==> config.mk <==
export PLATFORM = asap7
export DESIGN_NAME = uart_cmd_host
export DESIGN_NICKNAME = d
export VERILOG_FILES = /design/src/rtl/uart_cmd_host_pkg.sv /design/src/rtl/uart_cmd_host_rsp_timer.sv /design/src/rtl/uart_cmd_host.sv
export SDC_FILE = /design/constraint.sdc
export NUM_CORES = 1
export LEC_CHECK = 0
export ABC_AREA = 1
export BUFFER_PORTS_ARGS = -buffer_cell BUFx2_ASAP7_75t_R
export CORE_UTILIZATION = 55
export CORNER = BC
export CTS_BUF_LIST = BUFx16f_ASAP7_75t_R
export DETAILED_ROUTE_END_ITERATION = 7
export PLACE_DENSITY_LB_ADDON = 0.25
export SYNTH_ARGS = -nofsm -noshare
export SYNTH_HDL_FRONTEND = slang
export SYNTH_SLANG_ARGS = --single-unit
==> constraint.sdc <==
# times in ps, capacitances in fF
create_clock -name i_clk -period 365 [get_ports i_clk]
set_input_delay 73 -clock i_clk [delete_from_list [all_inputs] [get_ports i_clk]]
set_output_delay 73 -clock i_clk [all_outputs]
set_load 2 [all_outputs]
==> src/rtl/uart_cmd_host_pkg.sv <==
// Shared types, opcodes and frame helpers for the UART command host.
// The frame helpers define the exact wire order of each command's bytes.
package uart_cmd_host_pkg;

    typedef enum logic [1:0] {
        WR      = 2'd0,
        RD      = 2'd1,
        ALU_OP  = 2'd2,
        ALU_NOP = 2'd3
    } cmd_t;

    typedef enum logic [1:0] {
        IDLE     = 2'd0,
        SEND     = 2'd1,
        WAIT_RSP = 2'd2,
        DONE     = 2'd3
    } host_state_t;

    localparam logic [7:0] OP_WR      = 8'hAA;
    localparam logic [7:0] OP_RD      = 8'hBB;
    localparam logic [7:0] OP_ALU     = 8'hCC;
    localparam logic [7:0] OP_ALU_NOP = 8'hDD;

    typedef struct packed {
        logic [2:0] tx_len;
        logic [1:0] rx_len;
    } frame_len_t;

    // Index 0 is the first byte on the wire.
    typedef logic [3:0][7:0] frame_t;

    function automatic frame_len_t frame_len(input cmd_t cmd);
        frame_len_t len;
        case (cmd)
            WR:      len = '{tx_len: 3'd3, rx_len: 2'd0};
            RD:      len = '{tx_len: 3'd2, rx_len: 2'd1};
            ALU_OP:  len = '{tx_len: 3'd4, rx_len: 2'd2};
            default: len = '{tx_len: 3'd2, rx_len: 2'd2};
        endcase
        return len;
    endfunction

    function automatic frame_t frame_bytes(input cmd_t cmd, input logic [7:0] addr,
                                           input logic [7:0] data, input logic [7:0] op_a,
                                           input logic [7:0] op_b, input logic [7:0] fun);
        frame_t f;
        f = '0;
        case (cmd)
            WR: begin
                f[0] = OP_WR;
                f[1] = addr;
                f[2] = data;
            end
            RD: begin
                f[0] = OP_RD;
                f[1] = addr;
            end
            ALU_OP: begin
                f[0] = OP_ALU;
                f[1] = op_a;
                f[2] = op_b;
                f[3] = fun;
            end
            default: begin
                f[0] = OP_ALU_NOP;
                f[1] = fun;
            end
        endcase
        return f;
    endfunction

endpackage

==> src/rtl/uart_cmd_host_rsp_timer.sv <==
// Response watchdog: counts idle cycles while enabled and flags expiry on the
// cycle the count reaches timeout-1. A zero timeout never expires.
module uart_cmd_host_rsp_timer #(
    parameter int TIMEOUT_W = 16
) (
    input  logic                 i_clk,
    input  logic                 i_reset,
    input  logic                 i_clear,
    input  logic                 i_enable,
    input  logic [TIMEOUT_W-1:0] i_timeout,
    output logic                 o_expire
);

    logic [TIMEOUT_W-1:0] count;

    always_ff @(posedge i_clk or negedge i_reset) begin
        if (!i_reset) begin
            count <= '0;
        end else if (i_clear) begin
            count <= '0;
        end else if (i_enable) begin
            count <= count + TIMEOUT_W'(1);
        end
    end

    assign o_expire = i_enable && (i_timeout != '0) && (count == i_timeout - TIMEOUT_W'(1));

endmodule

==> src/rtl/uart_cmd_host.sv <==
// Host-side command initiator: serializes one command into frame bytes, then
// gathers the LSB-first response or reports timeout / parity error.
module uart_cmd_host
    import uart_cmd_host_pkg::*;
#(
    parameter int DATA_WIDTH    = 8,
    parameter int ADDR_WIDTH    = 4,
    parameter int ALU_OUT_WIDTH = 16,
    parameter int TIMEOUT_W     = 16
) (
    input  logic                     i_clk,
    input  logic                     i_reset,
    input  logic                     i_cmd_valid,
    output logic                     o_cmd_ready,
    input  logic [1:0]               i_cmd_type,
    input  logic [ADDR_WIDTH-1:0]    i_cmd_addr,
    input  logic [DATA_WIDTH-1:0]    i_cmd_data,
    input  logic [DATA_WIDTH-1:0]    i_cmd_op_a,
    input  logic [DATA_WIDTH-1:0]    i_cmd_op_b,
    input  logic [3:0]               i_cmd_fun,
    input  logic [TIMEOUT_W-1:0]     i_timeout,
    output logic [7:0]               o_tx_byte,
    output logic                     o_tx_valid,
    input  logic                     i_tx_ready,
    input  logic [7:0]               i_rx_byte,
    input  logic                     i_rx_valid,
    input  logic                     i_rx_par_err,
    output logic                     o_rsp_valid,
    output logic [ALU_OUT_WIDTH-1:0] o_rsp_data,
    output logic                     o_rsp_err,
    output logic                     o_busy,
    output logic [1:0]               o_dbg_state
);

    // Handshakes: a command transfers when i_cmd_valid && o_cmd_ready; a frame
    // byte transfers when o_tx_valid && i_tx_ready, and o_tx_byte/o_tx_valid
    // stay put until then; i_rx_valid is a one-cycle strobe with no backpressure.

    host_state_t      state;
    frame_t           frame;
    frame_t           frame_in;
    frame_len_t       len_in;
    cmd_t             cmd_in;
    logic [1:0]       tx_idx;
    logic [1:0]       tx_last;
    logic [1:0]       rx_len;
    logic [1:0]       rx_cnt;
    logic [1:0][7:0]  rx_buf;
    logic [1:0][7:0]  rx_buf_nxt;
    logic             err;
    logic             err_nxt;
    logic             rx_take;
    logic             timer_expire;

    assign cmd_in   = cmd_t'(i_cmd_type);
    assign len_in   = frame_len(cmd_in);
    assign frame_in = frame_bytes(cmd_in, 8'(i_cmd_addr), 8'(i_cmd_data),
                                  8'(i_cmd_op_a), 8'(i_cmd_op_b), 8'(i_cmd_fun));

    assign rx_take = (state == WAIT_RSP) && i_rx_valid;
    assign err_nxt = err | (rx_take & i_rx_par_err);

    // Response word as it will look once this cycle's byte (if any) lands.
    always_comb begin
        rx_buf_nxt = rx_buf;
        if (rx_take) begin
            rx_buf_nxt[rx_cnt[0]] = i_rx_byte;
        end
    end

    uart_cmd_host_rsp_timer #(
        .TIMEOUT_W(TIMEOUT_W)
    ) u_rsp_timer (
        .i_clk    (i_clk),
        .i_reset  (i_reset),
        .i_clear  ((state != WAIT_RSP) || i_rx_valid),
        .i_enable (state == WAIT_RSP),
        .i_timeout(i_timeout),
        .o_expire (timer_expire)
    );

    assign o_dbg_state = state;

    always_ff @(posedge i_clk or negedge i_reset) begin
        if (!i_reset) begin
            state       <= IDLE;
            o_cmd_ready <= 1'b1;
            o_busy      <= 1'b0;
            o_tx_valid  <= 1'b0;
            o_tx_byte   <= '0;
            o_rsp_valid <= 1'b0;
            o_rsp_data  <= '0;
            o_rsp_err   <= 1'b0;
            frame       <= '0;
            tx_idx      <= '0;
            tx_last     <= '0;
            rx_len      <= '0;
            rx_cnt      <= '0;
            rx_buf      <= '0;
            err         <= 1'b0;
        end else begin
            case (state)
                IDLE: begin
                    if (i_cmd_valid) begin
                        frame       <= frame_in;
                        tx_idx      <= '0;
                        tx_last     <= 2'(len_in.tx_len - 3'd1);
                        rx_len      <= len_in.rx_len;
                        rx_cnt      <= '0;
                        rx_buf      <= '0;
                        err         <= 1'b0;
                        o_tx_byte   <= frame_in[0];
                        o_tx_valid  <= 1'b1;
                        o_cmd_ready <= 1'b0;
                        o_busy      <= 1'b1;
                        state       <= SEND;
                    end
                end
                SEND: begin
                    if (i_tx_ready) begin
                        if (tx_idx == tx_last) begin
                            o_tx_valid <= 1'b0;
                            if (rx_len == 2'd0) begin
                                o_rsp_valid <= 1'b1;
                                o_rsp_data  <= ALU_OUT_WIDTH'(rx_buf_nxt);
                                o_rsp_err   <= err_nxt;
                                state       <= DONE;
                            end else begin
                                state <= WAIT_RSP;
                            end
                        end else begin
                            tx_idx    <= tx_idx + 2'd1;
                            o_tx_byte <= frame[tx_idx + 2'd1];
                        end
                    end
                end
                WAIT_RSP: begin
                    // A byte arriving on the expiry cycle wins over the timeout.
                    if (rx_take) begin
                        rx_buf <= rx_buf_nxt;
                        err    <= err_nxt;
                        rx_cnt <= rx_cnt + 2'd1;
                        if (rx_cnt + 2'd1 == rx_len) begin
                            o_rsp_valid <= 1'b1;
                            o_rsp_data  <= ALU_OUT_WIDTH'(rx_buf_nxt);
                            o_rsp_err   <= err_nxt;
                            state       <= DONE;
                        end
                    end else if (timer_expire) begin
                        o_rsp_valid <= 1'b1;
                        o_rsp_data  <= ALU_OUT_WIDTH'(rx_buf);
                        o_rsp_err   <= 1'b1;
                        state       <= DONE;
                    end
                end
                DONE: begin
                    o_rsp_valid <= 1'b0;
                    o_cmd_ready <= 1'b1;
                    o_busy      <= 1'b0;
                    state       <= IDLE;
                end
                default: state <= IDLE;
            endcase
        end
    end

endmodule

# Word level (Yosys, flattened, before mapping)
# Cells that the tools add are included.
# W data, S select, Z words.
# totals
register_bits	104
elab_cells	132
# op_classes
n_eq_ne	17
mux	62
n_bitwise	2
magnitude_cmp	3
add_sub_neg	5
n_reduce_logical	23
# op_table
cell	n
$mux W16	11
$pmux W16 S2	2
$pmux W16 S3	1
$mux W8	5
$pmux W8 S2	2
$mux W2	10
$mux W1	17
$add A16 B1 Y16 const B	1
$bmux W8 S2	1
$bwmux W16	1
$eq A16 B16 Y1	1
$reduce_bool A16 Y1	1
$sub A16 B1 Y16 const B	1
$ne A2 B2 Y1 const B	7
$pmux W4 S3	1
$reduce_and A6 Y1	2
$pmux W1 S2	5
$reduce_bool A2 Y1	5
$demux W8 S1	1
$pmux W2 S2	2
$pmux W2 S4	1
$reduce_and A4 Y1	2
$eq A2 B2 Y1 const B	3
$logic_not A2 Y1	3
other kinds (18)	26

# Longest topological paths before layout
# Gate-level depths: netlist (run 1).
# logic_depth
depth_word	10
mapped_depth	14

# Hierarchy
# Synthesis (run 1) repeated with hierarchy kept, for this count alone.
# unflattened
cells_unflattened	645
hier_area_um2	90.381
# modules_own_cells
mod	area_per_inst_um2	seq_area_each_um2	cells_per_inst	n_inst
uart_cmd_host	67.695	29.947	458	1
uart_cmd_host_rsp_timer	22.686	6.065	187	1

# Least setup slack after synthesis (run 1)
# No wires, ideal clock.
# synth_timing
kind	input port to flip-flop
from	in i_timeout[0]
to	reg o_rsp_data[10]
setup_time_ps	14.8
arrival_ps	284.5
n_path_buf	1
stages	12
path_slack_ps	65.7
cell_sequence	NOR2x2 NAND2x2 NOR3x2 XOR2x2 AND3x1 NAND2x1 NOR2x1 NAND2x1 AOI21x1 BUFx6f AOI21x1 NOR2x2
# synth_between
elab_chain_len	5
elab_cells_between_ends	7
cone_classes	add/sub (1); eq/ne (2); reduce/logical (4)
# synth_rtl
element	line	source
start, declared	uart_cmd_host.sv:21	input logic [TIMEOUT_W-1:0] i_timeout,
$sub A16 B1 Y16 / $reduce_bool A16 Y1 (equally long branches)	uart_cmd_host_rsp_timer.sv:26	assign o_expire = i_enable && (i_timeout != '0) && (count == i_timeout - TIMEOUT_W'(1));
$eq A16 B16 Y1 / $logic_and A1 B1 Y1 (equally long branches)	uart_cmd_host_rsp_timer.sv:26	
$logic_and A1 B1 Y1 (*)	uart_cmd_host_rsp_timer.sv:26	
$ne A3 B3 Y1 (no source line) (*)	-	
$reduce_and A6 Y1 (no source line) (*)	-	
end signal, assigned	uart_cmd_host.sv:125	o_rsp_data <= ALU_OUT_WIDTH'(rx_buf_nxt);
end signal, assigned	uart_cmd_host.sv:145	o_rsp_data <= ALU_OUT_WIDTH'(rx_buf_nxt);
end signal, assigned	uart_cmd_host.sv:151	o_rsp_data <= ALU_OUT_WIDTH'(rx_buf);
end, declared	uart_cmd_host.sv:29	output logic [ALU_OUT_WIDTH-1:0] o_rsp_data,
# Every way passes the cells marked *; elsewhere a longest branch is shown, timed or not.
# A chain may end at the register's enable or synchronous reset.

# Final worst setup path (run 1)
# layout_timing
from	reg u_rsp_timer.count[0]
to	reg u_rsp_timer.count[13]
# layout_between
elab_chain_len	3
# layout_rtl
element	line	source
start, declared	uart_cmd_host_rsp_timer.sv:14	logic [TIMEOUT_W-1:0] count;
start signal, assigned	uart_cmd_host_rsp_timer.sv:22	count <= count + TIMEOUT_W'(1);
$add A16 B1 Y16	uart_cmd_host_rsp_timer.sv:22	
$mux W16	uart_cmd_host_rsp_timer.sv:21	end else if (i_enable) begin
$mux W16	uart_cmd_host_rsp_timer.sv:19	end else if (i_clear) begin
# Every way passes these cells. The select of a mux whose other input is x is not followed.

==> results by group, run 1 <==
Run status
  – Outcome: completed

Yosys
  – Number of synthesized register bits: 95
  – Synthesized netlist cell count: 630
  – Average instance area after synthesis: 0.1365 um^2
  – Sequential element share of the synthesized area: 0.4186
  – Count of different cell masters after synthesis: 36
  – Number of warning messages in the yosys log: 1
  – Synthesized cell area: 86.02 um^2

Routing
  – M4 wire length: 146 um
  – M2 layer wirelength in the final routing: 582 um
  – Initial drt markers: 176
  – Number of routed nets with antenna violations: 0
  – M3 WL: 906 um
  – Top layer in use: M5
  – Vias per cell: 6.703
  – Total vias in the final route: 6113
  – Drt first pass iters: 4
  – Final Routed Wirelength: 1695 um
  – DR WL/cell: 1.859 um
  – DRC violations left: 0

Floorplan
  – Top Ports: 95
  – Number of rows in the core area: 46
  – Vertical die dimension: 14.51 um
  – Core Box Area: 154.9 um^2
  – Starting utilization of the core area: 0.5552
  – Floorplan die width: 14.51 um
  – Die Area: 210.4 um^2

Placed design
  – Final RePlAce weighted congestion: 0.5659
  – Placed Cells: 896
  – IO Port Bufs: 94
  – Detailed Place HPWL: 1317 um
  – Setup slack at placement: 38.97 ps

STA
  – Total count of hold-check failures in the final report: 0
  – Max-slew headroom at the worst pin: 0.4783
  – Setup clock skew after layout: 4.424 ps
  – Final WS setup: 73.66 ps
  – Fmax achieved: 3.432 GHz
  – Final clock period utilization by the worst path: 0.7982
  – Worst hold slack: 38.71 ps
  – Setup repair after global routing missed its margin: false
  – Number of max-slew violations in the final report: 0
  – Accumulated negative setup slack: 0 ps
  – Slew of the pin with the lowest slew margin: 166.9 ps
  – Finish-stage setup viols: 0
  – Time the worst path needs with I/O delays and setup: 291.3 ps

Cells and area
  – Nets@finish: 879
  – Most common cell after layout, fill and taps aside: INVx1
  – Ratio of cells with drive above 1 in the final layout: 0.2341
  – Area Growth Syn to Fin: 18.56%
  – Antenna Diode Count: 0
  – Commonest cells after routing, fill and taps aside: INVx1, DFFASRHQNx1, TIEHIx1
  – Fillcell total: 793
  – Post-route insts no fill: 912

Min path
  – Min-Delay Path Class: flop to flop

CTS
  – Clock slew at the register clock pins of the worst setup and hold paths: 10 ps
  – Number of H-tree branching levels: 3
  – TritonCTS clock tree: built
  – Clock buffer count from CTS: 9
  – Count of cells resized by post-cts repair: 0
  – CTS root buf: BUFx16f
  – Post-CTS Setup Bufs: 0
  – Post-CTS Hold Fix Bufs: 0
  – Worst-case clock buffer depth: 2
  – Insertion delay of the later-clocked pin in the worst-skew pair: 40 ps
  – Total clock sinks: 95

Pwr
  – Net switching power of the design: 796.2 uW
  – Internal Dissipation: 1154 uW
  – Clk pwr share: 0.202
  – Leak Pwr: 0.04821 uW
  – Pwr Density: 19120 mW/mm^2
  – Sequential power share: 0.311
  – Logic pwr share: 0.487
  – Max IR drop VDD: 5.954 mV
  – Switching power share of the total: 0.4083

Run
  – Number of max-cap violations: 0

GRT
  – Total grt overflow: 0
  – Pin count of the biggest net entering global routing: 46
  – Via count of the first global-routing pass: 5917
  – Gr usage total: 0.1011
  – Global-route wire length before repair: 2760 um

Critical path
  – Worst reg-to-reg setup slack: 74 ps
  – Top fanout value on the critical path: 5
  – Critical path class: flop to flop
  – Kind of end point of the critical path: flop
  – Startpoint type of the worst setup path: flop
  – Required @ worst endpoint: 388 ps
  – Worst endpoint data arrival time: 314 ps
==> final timing paths <==
check | start | endpoint | cells past startpoint
hold / removal | o_tx_byte[6] | o_tx_byte[6] | 1
setup / recovery | u_rsp_timer.count[0] | u_rsp_timer.count[13] | 12
hold reg to reg | o_tx_byte[6] | o_tx_byte[6] | 1
max in group asynchronous | i_reset | o_cmd_ready | 1
min in group asynchronous | i_reset | rx_buf[5] | 1
setup reg to reg | u_rsp_timer.count[0] | u_rsp_timer.count[13] | 12
==> worst max-delay path, cell delays in order (launching register included) <==
cell and delay [ps]:
DFFASRHQNx1 54, NOR2x1 20, AND3x1 19, NAND2x1 16, NOR2x1 14, NAND2x1 18
NOR2x1 14, NAND2x1 18, NOR2x1 14, NAND2x1 22, NOR3x1 25, NAND2x1 18
AND3x1 19
==> power groups by stage <==
| stage | clock network [uW] | logic [uW] | registers [uW] |
|---|---|---|---|
| after floorplan | 0 | 798 | 592 |
| after global placement | 0 | 930 | 611 |
| after detailed placement | 0 | 945 | 614 |
| after CTS | 396 | 950 | 608 |
| after global routing | 410 | 991 | 613 |
| final | 394 | 949 | 607 |
==> cells by family (layout without fill, tap and decap cells) <==
group,after synthesis,after routing,synth area share
and+or+nand+nor,201,201,0.2358
AOI/OAI and AO/OA,173,173,0.2190
buffers and inverters,137,233,0.08271
DFF,95,95,0.4186
xor gates and xnor gates,23,23,0.04339
other,1,95,0.0005085
==> flip-flops by register name, summed over array words and instances (netlist names), 2 cells and up <==
register and flops:
o_tx_byte 8, frame 24, o_rsp_data 16, tx_last 2
u_rsp_timer.count 16, rx_buf 16, tx_idx 2, rx_cnt 2
o_dbg_state 2
==> synthesized netlist by cell type (all sizes together) <==
cell type  number  area [um^2]
NAND2          48        4.374
AOI21          32        3.732
TIEHI           1      0.04374
AO32            9        1.050
INV           112        4.913
XNOR2          10        1.618
OR4             1       0.1021
OR2             3       0.2624
AO21           68        5.949
AOI221          1       0.2041
OA21            7       0.7144
DFFASRHQN      95        36.01
XOR2           13        2.114
AND3           37        3.237
NAND3           8        1.414
NOR2           92        9.273
AO221           1       0.1458
OAI21          20        2.333
AOI22           4       0.5832
AO22           19        2.493
OAI22           4       0.5832
OA22            4       0.5832
BUF            25        2.202
OA211           4       0.4666
NOR3            6        1.094
AND2            6       0.5249
==> layer usage <==
metal,GRT usage,vias to the layer above
M4,0.02415,63
M1,-,2306
M3,0.2218,359
M2,0.2127,3385
M7,0,-
M5,0.03167,0
M6,0,0
==> per-stage QoR <==
step | instance area [um^2] | total power (uW) | utilization
after detailed placement | 98.60 | 1559 | 0.6365
after floorplan | 90.13 | 1389 | -
after global routing | 102.0 | 2014 | 0.6583
after global placement | 98.60 | 1542 | 0.6365
after CTS | 102.0 | 1953 | 0.6583
final | 102.0 | 1950 | 0.6583
==> area by class of cell <==
cell class / count / area [um^2] / area share
tie: 95 / 4.155 / 0.04074
inverter: 112 / 4.913 / 0.04818
clock inverter: 7 / 0.4957 / 0.004861
multi-input combinational: 397 / 42.85 / 0.4202
clock buffer: 9 / 2.887 / 0.02831
timing repair buffer: 105 / 7.990 / 0.07834
tap: 92 / 2.683 / 0.02630
sequential: 95 / 36.01 / 0.3531
Note: power is estimated with default switching activity, not from simulation.
==> run 2: changes to the inputs <==
--- a/config.mk
+++ b/config.mk
@@ -5,9 +5,9 @@
 export SDC_FILE = /design/constraint.sdc
 export NUM_CORES = 1
 export LEC_CHECK = 0
-export ABC_AREA = 1
+export ABC_AREA = 0
 export BUFFER_PORTS_ARGS = -buffer_cell BUFx2_ASAP7_75t_R
-export CORE_UTILIZATION = 55
+export CORE_UTILIZATION = 53
 export CORNER = BC
 export CTS_BUF_LIST = BUFx16f_ASAP7_75t_R
 export DETAILED_ROUTE_END_ITERATION = 7
==> constraint.sdc (replaced) <==
# times in ps, capacitances in fF
create_clock -name i_clk -period 263 [get_ports i_clk]
set_input_delay 52.6 -clock i_clk [delete_from_list [all_inputs] [get_ports i_clk]]
set_output_delay 52.6 -clock i_clk [all_outputs]
set_load 2 [all_outputs]
==> run 2 against run 1 <==
Effect of this change: the run now ends with negative setup slack unresolved; via count up 0.56%; synthesized cell count decreased by 5.9%; power grew 40%; area after synthesis decreased by 3.2%; cell area shrank 0.59%; sequential power is 41% higher; count of clock-buffer cells in the layout is the same; routed wire length fell by 2.2%; highest routed layer unchanged; largest power group unchanged; clock power up 37%; first-iteration DRC count rose by 6.8%; largest cell class unchanged.
==> results by group, run 2 <==
Yosys
  – Top-area cell type share of the netlist area: 0.4323 (was 0.4186)
  – Number of synthesized register bits: 95 (unchanged)
  – Synthesized netlist cell count: 593 (was 630)
  – Post-synthesis async set-or-reset flop share: 1.000 (unchanged)
  – Synthesized cell area: 83.31 um^2 (was 86.02 um^2)
  – Count of different cell masters after synthesis: 35 (was 36)
  – Number of warning messages in the yosys log: 1 (unchanged)
  – Synth top area cells: DFFASRHQNx1, AO21x1, AO211x2, AND3x1, INVx1 (was DFFASRHQNx1, NOR2x1, AO21x1, INVx1, NAND2x1)
  – Primary FF master, synth: DFFASRHQNx1 (unchanged)
  – Average instance area after synthesis: 0.1405 um^2 (was 0.1365 um^2)
  – Most instantiated library cell after synthesis: DFFASRHQNx1 (was INVx1)
  – Most area-hungry cell type in the Yosys netlist: DFFASRHQNx1 (unchanged)
  – Sequential element share of the synthesized area: 0.4323 (was 0.4186)
  – Top post-synthesis cells by count: DFFASRHQNx1, INVx1, AO21x1, AND3x1, OA21x2 (was INVx1, DFFASRHQNx1, NOR2x1, AO21x1, NAND2x1)

Pwr
  – Internal Dissipation: 1742 uW (was 1154 uW)
  – Logic pwr share: 0.488 (was 0.487)
  – Pwr Density: 26940 mW/mm^2 (was 19120 mW/mm^2)
  – Sequential power share: 0.313 (was 0.311)
  – Max IR drop VDD: 8.776 mV (was 5.954 mV)
  – Net switching power of the design: 989.7 uW (was 796.2 uW)
  – Leak Pwr: 0.05131 uW (was 0.04821 uW)
  – Switching power share of the total: 0.3623 (was 0.4083)
  – Clk pwr share: 0.198 (was 0.202)

Run status
  – Outcome: finished, violations left (was completed)
  – Violated checks: negative setup slack

Cells and area
  – Largest reg by FF count: frame (unchanged)
  – Commonest cells after routing, fill and taps aside: DFFASRHQNx1, TIEHIx1, BUFx2 (was INVx1, DFFASRHQNx1, TIEHIx1)
  – Area Growth Syn to Fin: 21.70% (was 18.56%)
  – Nets@finish: 864 (was 879)
  – Largest register FFs: 24 (unchanged)
  – Antenna Diode Count: 0 (unchanged)
  – Ratio of cells with drive above 1 in the final layout: 0.3557 (was 0.2341)
  – Cell area after layout: 101.4 um^2 (was 102.0 um^2)
  – Utilization of the core after routing: 0.6544 (was 0.6583)

CTS
  – CTS root buf: BUFx16f (unchanged)
  – Number of H-tree branching levels: 3 (unchanged)
  – Insertion delay of the later-clocked pin in the worst-skew pair: 38 ps (was 40 ps)
  – TritonCTS clock tree: built (unchanged)
  – Post-CTS Hold Fix Bufs: 0 (unchanged)
  – Clock buffer count from CTS: 9 (unchanged)
  – Clock slew at the register clock pins of the worst setup and hold paths: 12 ps (was 10 ps)
  – Worst-case clock buffer depth: 2 (unchanged)
  – Total clock sinks: 95 (unchanged)

Routing
  – DR WL/cell: 1.850 um (was 1.859 um)
  – Total vias in the final route: 6147 (was 6113)
  – Final Routed Wirelength: 1658 um (was 1695 um)
  – Initial drt markers: 188 (was 176)
  – Drt first pass iters: 4 (unchanged)
  – DRC violations left: 0 (unchanged)
  – Number of routed nets with antenna violations: 0 (unchanged)
  – Vias per cell: 6.860 (was 6.703)

Min path
  – Min-Delay Path Class: input port to async pin (was flop to flop)

Critical path
  – Top fanout value on the critical path: 16 (was 5)
  – Startpoint type of the worst setup path: flop (unchanged)
  – Kind of end point of the critical path: flop (unchanged)
  – Critical path startpoint: u_rsp_timer.count[1] (was u_rsp_timer.count[0])
  – Reg-to-reg endpoint: o_rsp_data[12] (was u_rsp_timer.count[13])
  – Critical path class: flop to flop (unchanged)
  – Worst endpoint data arrival time: 285 ps (was 314 ps)
  – Worst reg-to-reg setup slack: -0.1 ps (was 74 ps)
  – Number of cells traversed by the worst register-to-register path: 8 (was 12)
  – Required @ worst endpoint: 285 ps (was 388 ps)
  – Launching point of the worst reg2reg path: u_rsp_timer.count[1] (was u_rsp_timer.count[0])

STA
  – Number of max-slew violations in the final report: 0 (unchanged)
  – Slew of the pin with the lowest slew margin: 96.35 ps (was 166.9 ps)
  – Final clock period utilization by the worst path: 1.000 (was 0.7982)
  – Time the worst path needs with I/O delays and setup: 263.1 ps (was 291.3 ps)
  – Accumulated negative setup slack: -0.1277 ps (was 0 ps)
  – Final WS setup: -0.09628 ps (was 73.66 ps)
  – Fmax achieved: 3.801 GHz (was 3.432 GHz)
  – Total count of hold-check failures in the final report: 0 (unchanged)
  – Max-slew headroom at the worst pin: 0.6989 (was 0.4783)
  – Setup clock skew after layout: 3.328 ps (was 4.424 ps)
  – Finish-stage setup viols: 2 (was 0)

Floorplan
  – Die Area: 211.3 um^2 (was 210.4 um^2)
  – Starting utilization of the core area: 0.5377 (was 0.5552)
  – Vertical die dimension: 14.54 um (was 14.51 um)
  – Number of rows in the core area: 46 (unchanged)
  – Top Ports: 95 (unchanged)
  – Core Box Area: 154.9 um^2 (unchanged)
  – Floorplan die width: 14.54 um (was 14.51 um)

Run
  – Number of max-cap violations: 0 (unchanged)

GRT
  – Pin count of the biggest net entering global routing: 32 (was 46)
  – Global-route wire length before repair: 2637 um (was 2760 um)
  – Via count of the first global-routing pass: 5672 (was 5917)
  – Total grt overflow: 0 (unchanged)
  – Gr usage total: 0.09595 (was 0.1011)

Placed design
  – Placed standard-cell area: 97.79 um^2 (was 98.60 um^2)
  – IO Port Bufs: 94 (unchanged)
  – Detailed Place HPWL: 1301 um (was 1317 um)
  – Final RePlAce weighted congestion: 0.5736 (was 0.5659)
==> run 2: cell types whose count changed in the layout (fill, tap and decap cells not counted), moves of 18 or more <==
cell     before  now
AND2x2        6   24
AOI21x1      32    8
BUFx3         8   40
INVx1       111   83
NAND2x1      45   25
NOR2x1       71   28
NOR2x2       21    0
OA21x2        7   34
OR3x1         0   20
==> run 2: final cells by class <==
class / count / area (um^2)
inverter: 83 / 3.630
timing repair buffer: 138 / 10.94
tie: 95 / 4.155
multi-input combinational: 378 / 40.63
sequential: 95 / 36.01
clock inverter: 6 / 0.4520
tap: 92 / 2.683
fill: 852 / 53.54
clock buffer: 9 / 2.887
==> run 2: cell families after synthesis <==
logic type | Yosys count | share of synthesized area
other | 1 | 0.0005250
AND/OR/NAND/NOR | 179 | 0.1955
AO/OA/AOI/OAI | 179 | 0.2538
flip-flops | 95 | 0.4323
buffers and inverters | 119 | 0.07945
XOR/XNOR | 20 | 0.03850
==> run 2: routing by layer <==
metal  wire, um  GRT usage  vias up
M7            0          0        -
M6            0          0        0
M5           50    0.02858        0
M4          180    0.02854       59
M3          836     0.1962      375
M2          590     0.2151     3361
M1            -          -     2352
==> run 2: per-stage QoR <==
stage | std cells | worst slack [ps] | hold WS (ps) | total power (uW)
floorplan | 687 | -18.09 | 26.81 | 1944
global placement | 878 | -31.03 | 36.84 | 2174
detailed placement | 878 | -34.39 | 37.03 | 2199
CTS | 893 | 1.675 | 26.48 | 2739
global route | 896 | -0.5826 | 25.68 | 2819
finish | 896 | -0.09628 | 26.00 | 2732
==> run 2: power groups by stage <==
stage | Combinational [uW] | Clock, uW | Sequential (uW)
4_1_cts | 1340 | 546 | 858
2_1_floorplan | 1090 | 0 | 852
3_5_place_dp | 1330 | 0 | 865
3_3_place_gp | 1310 | 0 | 864
6_report | 1330 | 541 | 856
5_1_grt | 1390 | 561 | 866
==> run 2: worst max-delay path by stage <==
stage / endpoint / slack (ps) / cells past startpoint
3_5_place_dp: o_rsp_data[9] / -34 / 10
5_1_grt: o_rsp_data[9] / -0.6 / 10
4_1_cts: o_rsp_data[9] / 2 / 8
6_report: o_rsp_data[12] / -0.1 / 8
3_3_place_gp: o_rsp_data[9] / -31 / 10
2_1_floorplan: o_rsp_data[10] / -18 / 11
==> run 2: timing repair <==
| item | CTS | global route |
|---|---|---|
| setup endpoints to repair | 0 | 16 |
| setup buffers | 0 | 3 |
| gates resized for setup | 0 | 0 |
==> run 2: worst max-delay path: stages (launching register included) <==
cell         delay, ps
DFFASRHQNx1         54
XOR2x2              31
AO32x1              17
OA211x2             19
OA21x2              16
AND5x1              38
BUFx6f              23
AO211x2             26
OA21x2              16
==> run 3: changes to the inputs <==
--- a/config.mk
+++ b/config.mk
@@ -6,7 +6,7 @@
 export NUM_CORES = 1
 export LEC_CHECK = 0
 export ABC_AREA = 0
-export BUFFER_PORTS_ARGS = -buffer_cell BUFx2_ASAP7_75t_R
+export BUFFER_PORTS_ARGS = -buffer_cell BUFx3_ASAP7_75t_R
 export CORE_UTILIZATION = 53
 export CORNER = BC
 export CTS_BUF_LIST = BUFx16f_ASAP7_75t_R
==> run 3 against run 2 <==
Effect of this change: count of clock-buffer cells in the layout unchanged; non-clock buffer count shrank 6; largest cell class unchanged; clock skew rose by 0.91 ps; the run now ends clean; critical endpoint is now o_rsp_data[11]; power increased by 2.0%; combinational power up 3%; clock power grew 3%; critical path type is now input port to flop; critical path depth grew 2; cell area grew 1.2%; routed wire length rose by 0.30%; die area is the same.
==> results by group, run 3 (synthesized netlist as in run 2, its figures left out) <==
Run status
  – Outcome: completed (was finished, violations left)

Critical path
  – Startpoint type of the worst setup path: input port (was flop)
  – Most used cell along the critical path: BUFx6f (was OA21x2)
  – Reg-to-reg endpoint: o_rsp_data[11] (was o_rsp_data[12])
  – Kind of end point of the critical path: flop (unchanged)
  – Number of cells traversed by the worst register-to-register path: 9 (was 8)
  – Top fanout value on the critical path: 16 (unchanged)
  – Cell family with the largest share of critical-path delay: simple AND/OR/NAND/NOR gates (was compound AO/OA/AOI/OAI gates)
  – Critical path class: input port to flop (was flop to flop)
  – Worst endpoint data arrival time: 280 ps (was 285 ps)
  – Cells along the critical path: BUFx3 -> OR4x1 -> OR5x1 -> BUFx6f -> AOI211x1 -> OR2x2 -> AND4x2 -> BUFx6f -> AO211x2 -> OA21x2 (was XOR2x2 -> AO32x1 -> OA211x2 -> OA21x2 -> AND5x1 -> BUFx6f -> AO211x2 -> OA21x2)
  – Critical path startpoint: i_timeout[0] (was u_rsp_timer.count[1])
  – Launching point of the worst reg2reg path: tx_last[0] (was u_rsp_timer.count[1])
  – Required @ worst endpoint: 284 ps (was 285 ps)
  – Slowest stage delay, CP: 41 ps (was 54 ps)
  – Master of the slowest instance on the critical path: OR5x1 (was DFFASRHQNx1)
  – Worst reg-to-reg setup slack: 6 ps (was -0.1 ps)
  – Number of buffers and inverters on the critical path: 3 (was 1)

STA
  – Time the worst path needs with I/O delays and setup: 259.0 ps (was 263.1 ps)
  – Finish-stage setup viols: 0 (was 2)
  – Max-slew headroom at the worst pin: 0.5182 (was 0.6989)
  – Number of max-slew violations in the final report: 0 (unchanged)
  – Accumulated negative setup slack: 0 ps (was -0.1277 ps)
  – Setup clock skew after layout: 4.237 ps (was 3.328 ps)
  – Fmax achieved: 3.862 GHz (was 3.801 GHz)
  – Final WS setup: 4.047 ps (was -0.09628 ps)
  – Total count of hold-check failures in the final report: 0 (unchanged)
  – Final clock period utilization by the worst path: 0.9846 (was 1.000)
  – Slew of the pin with the lowest slew margin: 154.2 ps (was 96.35 ps)
  – Setup repair after global routing missed its margin: true

Cells and area
  – Commonest cells after routing, fill and taps aside: BUFx3, DFFASRHQNx1, TIEHIx1 (was DFFASRHQNx1, TIEHIx1, BUFx2)
  – Largest reg by FF count: frame (unchanged)
  – Area Growth Syn to Fin: 23.12% (was 21.70%)
  – Largest register FFs: 24 (unchanged)
  – Ratio of cells with drive above 1 in the final layout: 0.3529 (was 0.3557)
  – Antenna Diode Count: 0 (unchanged)
  – Nets@finish: 858 (was 864)
  – Most common cell after layout, fill and taps aside: BUFx3

GRT
  – Global-route wire length before repair: 2739 um (was 2637 um)
  – Pin count of the biggest net entering global routing: 52 (was 32)
  – Total grt overflow: 0 (unchanged)
  – Via count of the first global-routing pass: 5683 (was 5672)
  – Gr usage total: 0.09872 (was 0.09595)

Pwr
  – Leak Pwr: 0.05294 uW (was 0.05131 uW)
  – Pwr Total: 2786 uW (was 2732 uW)
  – Max IR drop VDD: 8.309 mV (was 8.776 mV)
  – Pwr Density: 27160 mW/mm^2 (was 26940 mW/mm^2)

CTS
  – TritonCTS clock tree: built (unchanged)
  – Insertion delay of the later-clocked pin in the worst-skew pair: 39 ps (was 38 ps)
  – Clock buffer count from CTS: 9 (unchanged)
  – Post-CTS Setup Bufs: 0 (unchanged)
  – Clock slew at the register clock pins of the worst setup and hold paths: 11 ps (was 12 ps)
  – Total clock sinks: 95 (unchanged)
  – CTS root buf: BUFx16f (unchanged)
  – Post-CTS Hold Fix Bufs: 0 (unchanged)
  – Number of H-tree branching levels: 3 (unchanged)
  – Worst-case clock buffer depth: 2 (unchanged)

Routing
  – Vias per cell: 6.856 (was 6.860)
  – Final Routed Wirelength: 1663 um (was 1658 um)
  – Number of routed nets with antenna violations: 0 (unchanged)
  – DRC violations left: 0 (unchanged)
  – M2 layer wirelength in the final routing: 606 um (was 590 um)
  – Drt first pass iters: 4 (unchanged)
  – M3 WL: 823 um (was 836 um)
  – M4 wire length: 167 um (was 180 um)
  – Initial drt markers: 196 (was 188)
  – DR WL/cell: 1.866 um (was 1.850 um)
  – Total vias in the final route: 6109 (was 6147)

Floorplan
  – Starting utilization of the core area: 0.5377 (unchanged)
  – Vertical die dimension: 14.54 um (unchanged)
  – Core Box Area: 154.9 um^2 (unchanged)
  – Number of rows in the core area: 46 (unchanged)
  – Top Ports: 95 (unchanged)
  – Floorplan die width: 14.54 um (unchanged)
  – Die Area: 211.3 um^2 (unchanged)

Placed design
  – IO Port Bufs: 94 (unchanged)
  – Final RePlAce weighted congestion: 0.5629 (was 0.5736)
  – Detailed Place HPWL: 1283 um (was 1301 um)
  – Setup slack at placement: -30.69 ps (was -34.39 ps)

Run
  – Number of max-cap violations: 0 (unchanged)

Min path
  – Min-Delay Path Class: input port to async pin (unchanged)
run 3: per-layer routing:
metal,share of wire,global-route usage,vias to the layer above
M2,0.36,0.2286,3313
M1,-,-,2341
M7,0,0,-
M3,0.49,0.1962,393
M5,0.039,0.03328,0
M6,0,0,0
M4,0.10,0.02554,62
run 3: cell type report:
type / instances / area (um^2)
clock buffer: 9 / 2.887
clock inverter: 7 / 0.7727
fill: 811 / 52.36
inverter: 83 / 3.630
multi-input combinational: 378 / 40.65
sequential: 95 / 36.01
tap: 92 / 2.683
tie: 95 / 4.155
timing repair buffer: 132 / 11.78
run 3: through the flow:
step / cell area (um^2) / std cells / util / hold WS [ps]
detailed placement: 98.90 / 875 / 0.6383 / 38.24
CTS: 102.6 / 891 / 0.6620 / 29.95
floorplan: 87.66 / 687 / - / 26.81
global route: 102.6 / 891 / 0.6621 / 23.86
global placement: 98.90 / 875 / 0.6383 / 36.92
finish: 102.6 / 891 / 0.6621 / 22.80
run 3: how the worst max path moves through the flow:
stage                          end  slack, ps  cells past startpoint
floorplan           o_rsp_data[10]        -18                     11
global placement     o_rsp_data[8]        -27                     10
detailed placement  o_rsp_data[11]        -31                     10
CTS                 o_rsp_data[10]          7                     10
global route        o_rsp_data[11]         -1                      8
finish              o_rsp_data[11]          4                     10
run 3: repair_timing:
item                       CTS  global route
setup endpoints to repair    0            11
gates resized for setup      0             1
hold endpoints to repair     0             0
run 3: report_power, final:
group / total [uW] / internal [uW] / leakage (uW) / switching (uW)
registers: 856 / 746 / 0.0105 / 110
clock network: 558 / 325 / 0.00334 / 232
logic: 1370 / 711 / 0.0391 / 661
total: 2790 / 1780 / 0.0529 / 1000
